## config.mk

```make
export PLATFORM = asap7
export DESIGN_NAME = mips_boot_trace
export DESIGN_NICKNAME = d
export VERILOG_FILES = /design/src/rtl/mips_boot_trace.sv
export SDC_FILE = /design/constraint.sdc
export NUM_CORES = 1
export LEC_CHECK = 0
export BUFFER_PORTS_ARGS = -buffer_cell BUFx2_ASAP7_75t_R
export CELL_PAD_IN_SITES_DETAIL_PLACEMENT = 1
export CELL_PAD_IN_SITES_GLOBAL_PLACEMENT = 1
export CORE_MARGIN = 1
export CORE_UTILIZATION = 28
export CORNER = TC
export DETAILED_ROUTE_END_ITERATION = 16
export PLACE_DENSITY = 0.63
export SLEW_MARGIN = 40
export SYNTH_ARGS = -nofsm -noshare
export SYNTH_HDL_FRONTEND = slang
export SYNTH_SLANG_ARGS = --single-unit
```

## constraint.sdc

```tcl
# times in ps, capacitances in fF
create_clock -name i_clk -period 550 [get_ports i_clk]
set_input_delay 55 -clock i_clk [delete_from_list [all_inputs] [get_ports i_clk]]
set_output_delay 55 -clock i_clk [all_outputs]
set_load 2 [all_outputs]
```

## src/rtl/mips_boot_trace.sv

```systemverilog
// mips_boot_trace: streams a program image into instruction memory, holds the
// core in reset for a programmable settle time, then releases it and records
// every new (PC, IR) pair into a first-word-fall-through trace FIFO with
// saturating accounting of samples lost to a full FIFO.
module mips_boot_trace #(
    parameter int AW          = 10,
    parameter int DW          = 32,
    parameter int RST_HOLD    = 2,
    parameter int TRACE_DEPTH = 16,
    parameter int DROP_W      = 16
) (
    input  logic                             i_clk,
    input  logic                             i_rst,
    input  logic                             i_ld_valid,
    output logic                             o_ld_ready,
    input  logic [DW-1:0]                    i_ld_data,
    input  logic                             i_ld_last,
    output logic                             o_im_we,
    output logic [AW-1:0]                    o_im_addr,
    output logic [DW-1:0]                    o_im_wdata,
    output logic                             o_cpu_rst,
    input  logic [DW-1:0]                    i_cpu_pc,
    input  logic [DW-1:0]                    i_cpu_instr,
    output logic                             o_tr_valid,
    input  logic                             i_tr_ready,
    output logic [DW-1:0]                    o_tr_pc,
    output logic [DW-1:0]                    o_tr_instr,
    output logic [$clog2(TRACE_DEPTH+1)-1:0] o_tr_count,
    output logic [DROP_W-1:0]                o_drop_cnt,
    output logic                             o_load_err,
    output logic                             o_busy
);

    localparam int PW = $clog2(TRACE_DEPTH);
    localparam int CW = $clog2(TRACE_DEPTH + 1);
    localparam int HW = (RST_HOLD > 1) ? $clog2(RST_HOLD) : 1;
    localparam logic [AW-1:0] ADDR_MAX = '1;

    typedef enum logic [1:0] {
        S_LOAD,
        S_HOLD,
        S_RUN
    } state_t;

    state_t          r_state;
    state_t          w_state_next;
    logic            w_ld_ready;
    logic            w_busy;
    logic            w_hs;
    logic            w_last_word;

    logic [AW-1:0]   r_load_addr;
    logic            r_im_we;
    logic [AW-1:0]   r_im_addr;
    logic [DW-1:0]   r_im_wdata;
    logic            r_load_err;
    logic [HW-1:0]   r_hold_cnt;
    logic            r_cpu_rst;

    logic            r_have_pc;
    logic [DW-1:0]   r_last_pc;
    logic [DW-1:0]   r_mem_pc    [TRACE_DEPTH];
    logic [DW-1:0]   r_mem_instr [TRACE_DEPTH];
    logic [PW-1:0]   r_wr_ptr;
    logic [PW-1:0]   r_rd_ptr;
    logic [CW-1:0]   r_count;
    logic [DROP_W-1:0] r_drop_cnt;

    logic            w_sample;
    logic            w_full;
    logic            w_pop;
    logic            w_push;
    logic            w_drop;

    // Phase register: LOAD -> HOLD -> RUN, RUN is left only through reset.
    always_ff @(posedge i_clk or posedge i_rst) begin
        if (i_rst) begin
            r_state <= S_LOAD;
        end else begin
            r_state <= w_state_next;
        end
    end

    // Next phase plus the phase-derived handshake and status outputs.
    always_comb begin
        w_state_next = r_state;
        w_ld_ready   = 1'b0;
        w_busy       = 1'b1;
        w_hs         = 1'b0;
        w_last_word  = 1'b0;
        case (r_state)
            S_LOAD: begin
                w_ld_ready  = 1'b1;
                w_hs        = i_ld_valid;
                // The top word ends the load even without ld_last, so no
                // address is ever written twice.
                w_last_word = i_ld_last || (r_load_addr == ADDR_MAX);
                if (w_hs && w_last_word) begin
                    w_state_next = S_HOLD;
                end
            end
            S_HOLD: begin
                if (r_hold_cnt == '0) begin
                    w_state_next = S_RUN;
                end
            end
            S_RUN: begin
                w_busy = 1'b0;
            end
            default: begin
                w_state_next = S_LOAD;
            end
        endcase
    end

    assign o_ld_ready = w_ld_ready;
    assign o_busy     = w_busy;

    // Registered instruction-memory write port driven by loader handshakes.
    always_ff @(posedge i_clk or posedge i_rst) begin
        if (i_rst) begin
            r_load_addr <= '0;
            r_im_we     <= 1'b0;
            r_im_addr   <= '0;
            r_im_wdata  <= '0;
            r_load_err  <= 1'b0;
        end else begin
            r_im_we <= w_hs;
            if (w_hs) begin
                r_im_addr   <= r_load_addr;
                r_im_wdata  <= i_ld_data;
                r_load_addr <= r_load_addr + AW'(1);
                if (!i_ld_last && (r_load_addr == ADDR_MAX)) begin
                    r_load_err <= 1'b1;
                end
            end
        end
    end

    assign o_im_we    = r_im_we;
    assign o_im_addr  = r_im_addr;
    assign o_im_wdata = r_im_wdata;
    assign o_load_err = r_load_err;

    // Settle counter preset throughout LOAD so it is ready on HOLD entry;
    // core reset drops on the same edge that enters RUN.
    always_ff @(posedge i_clk or posedge i_rst) begin
        if (i_rst) begin
            r_hold_cnt <= '0;
            r_cpu_rst  <= 1'b1;
        end else begin
            if (r_state == S_LOAD) begin
                r_hold_cnt <= HW'(RST_HOLD - 1);
            end else if ((r_state == S_HOLD) && (r_hold_cnt != '0)) begin
                r_hold_cnt <= r_hold_cnt - HW'(1);
            end
            r_cpu_rst <= (w_state_next != S_RUN);
        end
    end

    assign o_cpu_rst = r_cpu_rst;

    // A sample is due on the first RUN cycle and whenever the PC moves.
    assign w_sample = (r_state == S_RUN) && (!r_have_pc || (i_cpu_pc != r_last_pc));
    assign w_full   = (r_count == CW'(TRACE_DEPTH));
    assign w_pop    = o_tr_valid && i_tr_ready;
    assign w_push   = w_sample && (!w_full || w_pop);
    assign w_drop   = w_sample && w_full && !w_pop;

    // Remember the last sampled PC, whether or not the sample fitted.
    always_ff @(posedge i_clk or posedge i_rst) begin
        if (i_rst) begin
            r_have_pc <= 1'b0;
            r_last_pc <= '0;
        end else if (w_sample) begin
            r_have_pc <= 1'b1;
            r_last_pc <= i_cpu_pc;
        end
    end

    // Trace storage; contents need no reset because empty slots are masked.
    always_ff @(posedge i_clk) begin
        if (w_push) begin
            r_mem_pc[r_wr_ptr]    <= i_cpu_pc;
            r_mem_instr[r_wr_ptr] <= i_cpu_instr;
        end
    end

    // FIFO pointers, occupancy and saturating drop counter.
    always_ff @(posedge i_clk or posedge i_rst) begin
        if (i_rst) begin
            r_wr_ptr   <= '0;
            r_rd_ptr   <= '0;
            r_count    <= '0;
            r_drop_cnt <= '0;
        end else begin
            if (w_push) begin
                r_wr_ptr <= r_wr_ptr + PW'(1);
            end
            if (w_pop) begin
                r_rd_ptr <= r_rd_ptr + PW'(1);
            end
            case ({w_push, w_pop})
                2'b10:   r_count <= r_count + CW'(1);
                2'b01:   r_count <= r_count - CW'(1);
                default: r_count <= r_count;
            endcase
            if (w_drop && (r_drop_cnt != '1)) begin
                r_drop_cnt <= r_drop_cnt + DROP_W'(1);
            end
        end
    end

    assign o_tr_valid = (r_count != '0);
    assign o_tr_pc    = o_tr_valid ? r_mem_pc[r_rd_ptr]    : '0;
    assign o_tr_instr = o_tr_valid ? r_mem_instr[r_rd_ptr] : '0;
    assign o_tr_count = r_count;
    assign o_drop_cnt = r_drop_cnt;

endmodule

```

## Word level (Yosys, flattened, before mapping)

Memories as Yosys holds them, arrays and structs flattened.
Index checks and enable logic that the tools add are counted.

| storage, ports and cells | value |
|---|---|
| output and inout port bits | 133 |
| register bits after elaboration | 120 |
| memories kept | 2 |
| RAM bits | 1024 |

Memory list:

| memory | words | bits a word | rd ports | clocked after memory_dff | write ports | line | source |
|---|---|---|---|---|---|---|---|
| r_mem_instr | 16 | 32 | 1 | 0 | 1 | 63 | `logic [DW-1:0] r_mem_instr [TRACE_DEPTH];` |
| r_mem_pc | 16 | 32 | 1 | 0 | 1 | 62 | `logic [DW-1:0] r_mem_pc [TRACE_DEPTH];` |

| cells by class | value |
|---|---|
| eq/ne operators | 9 |
| multiplexer cells | 13 |
| reduce and logical (&&, ||, !) cells | 21 |
| $add $sub $neg | 7 |

Operators by type and width:

| cell | count |
|---|---|
| 32-bit two-way mux | 2 |
| 32-bit != test | 1 |
| 16-bit by 1-bit adder with 16-bit output (second input constant) | 1 |
| 16-bit != test (second input constant) | 1 |
| 10-bit by 1-bit adder with 10-bit output (second input constant) | 1 |
| 10-bit equality test (second input constant) | 1 |
| 5-bit one-hot mux with 2 select lines | 1 |
| 1-bit logical AND | 9 |
| 4-bit by 1-bit adder with 4-bit output (second input constant) | 2 |
| 1-bit two-way mux | 7 |
| 2-bit one-hot mux with 3 select lines | 1 |
| 5-bit by 1-bit adder with 5-bit output (second input constant) | 1 |
| 5-bit equality test (second input constant) | 1 |
| 5-bit nonzero test | 1 |
| 5-bit by 1-bit subtractor with 5-bit output (second input constant) | 1 |
| 2-bit by 1-bit equality test with 1-bit output (second input constant) | 2 |
| 2-bit equality test (second input constant) | 2 |
| 1-bit zero test | 4 |
| 2-bit two-way mux | 2 |
| 2-bit nonzero test | 2 |
| 1-bit logical OR | 3 |
| 2-bit zero test | 1 |
| 2-bit != test (second input constant) | 1 |
| 2-bit AND reduction | 1 |
| 1-bit subtractor (second input constant) | 1 |

## Depth between registers and ports, before layout

| logic depth | value |
|---|---|
| depth in word-level cells | 6 |
| gate-level depth with buffers | 12 |
| mapped depth without buffers | 11 |

## Least setup slack after synthesis

OpenSTA, ideal clock, no wires.

| timing | value |
|---|---|
| path kind | in2reg |
| start | in i_cpu_pc[6] |
| end | reg r_count[3], in the netlist o_tr_count[3] |
| arrival | 398.8 ps |
| setup slack | 132.3 ps |
| cell stages on the path | 11 |
| required time | 531.1 ps |
| setup time | 18.9 ps |
| cell sequence | BUFx3 > AO22x1 > AO221x1 > OR3x1 > OR5x1 > OAI21x1 > FAx1 > INVx1 > FAx1 > AO32x1 > XNOR2x2 |

| between the ends | value |
|---|---|
| word-level cells in the longest chain between the ends | 6 |
| elaborated cells on any way between the ends | 8 |
| those cells by class | eq/ne (3); mux (1); reduce/logical (4) |

RTL lines:

| what | line | source |
|---|---|---|
| start: declaration | 22 | `input logic [DW-1:0] i_cpu_pc,` |
| 32-bit != test (*) | 164 | `assign w_sample = (r_state == S_RUN) && (!r_have_pc \|\| (i_cpu_pc != r_last_pc));` |
| 1-bit logical OR (*) | 164 |  |
| 1-bit logical AND (*) | 164 |  |
| 1-bit logical AND (*) | 167 | `assign w_push = w_sample && (!w_full \|\| w_pop);` |
| 2-bit by 1-bit equality test with 1-bit output / 2-bit equality test (equally long branches) | 203 | `case ({w_push, w_pop})` |
| 5-bit one-hot mux with 2 select lines / 2-bit nonzero test (equally long branches) | - |  |
| end signal: assignment | 204 | `2'b10: r_count <= r_count + CW'(1);` |
| end signal: assignment | 205 | `2'b01: r_count <= r_count - CW'(1);` |
| end signal: assignment | 206 | `default: r_count <= r_count;` |
| end: declaration | 66 | `logic [CW-1:0] r_count;` |

Every way passes the cells marked *; elsewhere a longest branch is shown, timed or not.
A chain may end at the register's enable or synchronous reset.

## Worst setup path in the final report

| timing | value |
|---|---|
| start | reg r_rd_ptr[0] |
| end | out o_tr_instr[15] |

| between the ends | value |
|---|---|
| word-level cells in the longest chain between the ends | 2 |

RTL lines:

| what | line | source |
|---|---|---|
| start: declaration | 65 | `logic [PW-1:0] r_rd_ptr;` |
| start signal: assignment | 201 | `r_rd_ptr <= r_rd_ptr + PW'(1);` |
| memory read 16 x 32 bit | - |  |
| 32-bit two-way mux | 216 | `assign o_tr_instr = o_tr_valid ? r_mem_instr[r_rd_ptr] : '0;` |
| end: declaration | 27 | `output logic [DW-1:0] o_tr_instr,` |

No other way between the ends.

==> metrics.cfg <==
[worst_hold_path]
hold_path_class=in -> reg

[clocking]
htree_num_levels=3
cts_buffer_depth=3
clock_root_buffer=BUFx16f_ASAP7_75t_R
insertion_delay_ps=98
worst_setup_hold_path_clk_slew_ps=18
clock_sink_count=1144
cts_made_buffers=69
cts_tree=built

[synth]
synthCells=6162
yosys.area.top_type_share_pct=37.75
ys_async_sr_fraction_pct=10.49
synthTopCellsByCount=DFFHQNx1_ASAP7_75t_R, NAND2x1_ASAP7_75t_R, OA21x2_ASAP7_75t_R, INVx1_ASAP7_75t_R, OA211x2_ASAP7_75t_R
synth_warnings=1
library_cell_occupying_the_most_area_in_the_post_synthesis_netlist=DFFHQNx1_ASAP7_75t_R
synth_cell_types=44
synth_ff_type=DFFHQNx1_ASAP7_75t_R
synth_area_leaders=DFFHQNx1_ASAP7_75t_R, NAND2x1_ASAP7_75t_R, OA21x2_ASAP7_75t_R
netlist_area_sq_um=791.1
synthesis.area_per_instance_sq_um=0.1284
seq_area_frac_synth_pct=43.50
ys_ff_latch=1144
synth_most_common_cell=DFFHQNx1_ASAP7_75t_R

[floorplanning]
die-height_um=55.15
floorplan.initialDensity_pct=28.16
boundaryPins=234
dieArea_sq_um=3042
cell_rows=196
core_sq_um=2809
dieWidth_um=55.15

[placed_design]
place_ws_ps=54.89
io_buffer_count=233
hpwlAfterDp_mm=12.84
post-place-cells=6699
globalplace.congestion=0.5534

[timing]
finalCriticalPeriod_ps=542.1
max_freq_mhz=1845
worst_max_slew_pin_slew_ps=222.9
finalCritPeriodShare_pct=98.57
timing.clock.skew_ps=12.05
setup_repair_after_global_routing_missed_its_margin=true
timing.final.hold_violations=0
setup_viol=0
postLayoutSetupSlackWorst_ps=7.855
report.final.slew_viol_count=0
timing.max_slew.rel_slack_pct=30.35

[setup_path]
worstPathRequired_ps=495
crit_arrival_ps=487
start_kind=register
path_class=reg -> out
path_max_fanout=60
worstSetupEndpointType=output port

[final_layout]
antenna_cells=0
fraction_of_final_layout_cells_with_drive_strength_greater_than_1_pct=36.70
layout.cells.non_filler=7036
areaGrowthSynthToFinish_pct=10.10
final_net_count=6499
num-fill-cells=14710

[power]
ir_worst_vdd_uv=5079
p_leak_nw=740.5
total_power_density_per_cell_area_nw_per_um2=17230
report.power.total_mw=15.01

[routing]
drt-wirelength-per-cell_um=3.253
drc=0
drtIter0Drc=1136
route.final.wire_length_mm=22.89
routed_via_density=8.105
antenna_violating_nets_post_route=0
detailed_router_iteration_count_before_antenna_repair=6
via_count=57030

[grt]
globalRouteTotalUtil_pct=8.451
grt_pass1_wl_mm=31.73
number_of_global_route_vias_before_repair=51000
grt_overflow=0
grt_max_degree=177

[job]
cap_violations=0

[status]
outcome=finished clean

==> report_power, final <==
part	total (mW)	switching, mW	internal, mW	leakage, nW
combinational	7.09	3.23	3.86	425
sequential	5.51	0.803	4.71	256
clock	2.40	0.939	1.46	59.1
==> cells by family (layout without fill, tap and decap cells) <==
group                      after synthesis  after routing  share of synthesized area (%)
other                                    1            120                       0.005529
buffers and inverters                 1127           1292                          8.791
adders and majority gates                2              2                        0.05161
DFF                                   1144           1144                          43.50
xor gates and xnor gates                46             46                         0.9584
AOI/OAI and AO/OA                     1898           1898                          24.85
and+or+nand+nor                       1944           1944                          21.84
==> timing repair <==
item                       in CTS  in global routing
hold endpoints to repair      546                  0
cloned                          2                 23
pin swaps                       7                 23
setup endpoints to repair      54                 58
hold buffers                  155                  0
resized for setup              14                 41
setup buffers                   3                 19
==> layer usage <==
metal  vias up  share of wire (%)  wire length (um)  track usage (%)
M7           -              0.022                 5          0.01809
M6           5                  0                 0                0
M5           7                1.6               367            1.199
M4         266                8.8              2021            2.100
M3        2729                 48             10920            17.15
M2       33300                 42              9568            20.62
M1       20720                  -                 -                -
==> area by class of cell <==
class	instances	area, sq um	share of cell area [%]
Sequential cell	1144	344.1	39.51
Clock buffer	106	35.94	4.126
Multi-Input combinational cell	3890	377.6	43.36
Timing Repair Buffer	615	64.53	7.409
Tap cell	590	17.20	1.975
Tie cell	120	5.249	0.6027
Clock inverter	15	1.648	0.1892
Inverter	556	24.65	2.831
==> cells in the final DEF (no fill, tap or decap), types with 23 or more instances in the layout <==
cell | Yosys | routed
DFFHQNx1_ASAP7_75t_R | 1024 | 1024
NAND2x1_ASAP7_75t_R | 866 | 862
OA21x2_ASAP7_75t_R | 711 | 711
INVx1_ASAP7_75t_R | 556 | 549
OA211x2_ASAP7_75t_R | 512 | 512
AO21x1_ASAP7_75t_R | 461 | 461
BUFx2_ASAP7_75t_R | 490 | 392
OR3x1_ASAP7_75t_R | 303 | 303
NOR2x1_ASAP7_75t_R | 287 | 287
AND3x1_ASAP7_75t_R | 194 | 194
AND2x2_ASAP7_75t_R | 128 | 128
OR2x2_ASAP7_75t_R | 120 | 120
DFFASRHQNx1_ASAP7_75t_R | 120 | 120
TIEHIx1_ASAP7_75t_R | 1 | 120
BUFx3_ASAP7_75t_R | 60 | 103
AO21x2_ASAP7_75t_R | 100 | 100
OAI21x1_ASAP7_75t_R | 84 | 84
BUFx24_ASAP7_75t_R | 0 | 78
BUFx6f_ASAP7_75t_R | 4 | 64
BUFx16f_ASAP7_75t_R | 0 | 31
XNOR2x2_ASAP7_75t_R | 23 | 23
==> flip-flops by register name, indices dropped and copies added (netlist names) <==
name	cells
r_mem_pc	512
o_cpu_rst	1
o_im_addr	10
r_hold_cnt	1
r_rd_ptr	4
r_wr_ptr	4
o_load_err	1
o_drop_cnt	16
r_last_pc	32
o_tr_count	5
r_state	2
r_have_pc	1
o_im_wdata	32
r_mem_instr	512
o_im_we	1
r_load_addr	10
==> worst paths after layout <==
kind | from | to | slack (ps) | depth (start not counted)
worst max-delay path | r_rd_ptr[0]$_DFFE_PP0P_ | o_tr_instr[15] | 8 | 11
worst min-delay path | i_cpu_pc[3] | r_mem_pc[5][3]$_DFFE_PP_ | 20 | 3
worst max register to register | r_last_pc[29]$_DFFE_PP0P_ | r_mem_pc[8][11]$_DFFE_PP_ | 55 | 9
worst min register to register | r_mem_pc[11][2]$_DFFE_PP_ | r_mem_pc[11][2]$_DFFE_PP_ | 55 | 1
max in group asynchronous | i_rst | r_last_pc[28]$_DFFE_PP0P_ | 394 | 7
min in group asynchronous | i_rst | r_load_addr[1]$_DFFE_PP0P_ | 36 | 6
==> critical path, stage by stage, from the launching register on <==
cell and delay [ps]:
DFFASRHQNx1_ASAP7_75t_R 66, BUFx6f_ASAP7_75t_R 25, BUFx3_ASAP7_75t_R 21, BUFx3_ASAP7_75t_R 23, BUFx6f_ASAP7_75t_R 24, BUFx12f_ASAP7_75t_R 26, NAND2x1_ASAP7_75t_R 35, OA211x2_ASAP7_75t_R 32
OR3x1_ASAP7_75t_R 19, AND3x1_ASAP7_75t_R 24, OA21x2_ASAP7_75t_R 24, BUFx2_ASAP7_75t_R 22
==> stage by stage <==
| step | instance area, sq um | setup TNS, ps | hold slack, ps | util [%] |
|---|---|---|---|---|
| after global placement | 806.3 | 0 | 55.09 | 28.70 |
| after floorplan | 796.3 | 0 | 50.59 | - |
| after detailed placement | 806.6 | 0 | 53.63 | 28.71 |
| after CTS | 856.8 | -7.527 | 0.2298 | 30.50 |
| after global routing | 871.0 | -4.169 | 9.758 | 31.00 |
| final | 871.0 | 0 | 20.01 | 31.00 |
No activity file was read; power rests on OpenSTA's default activity.
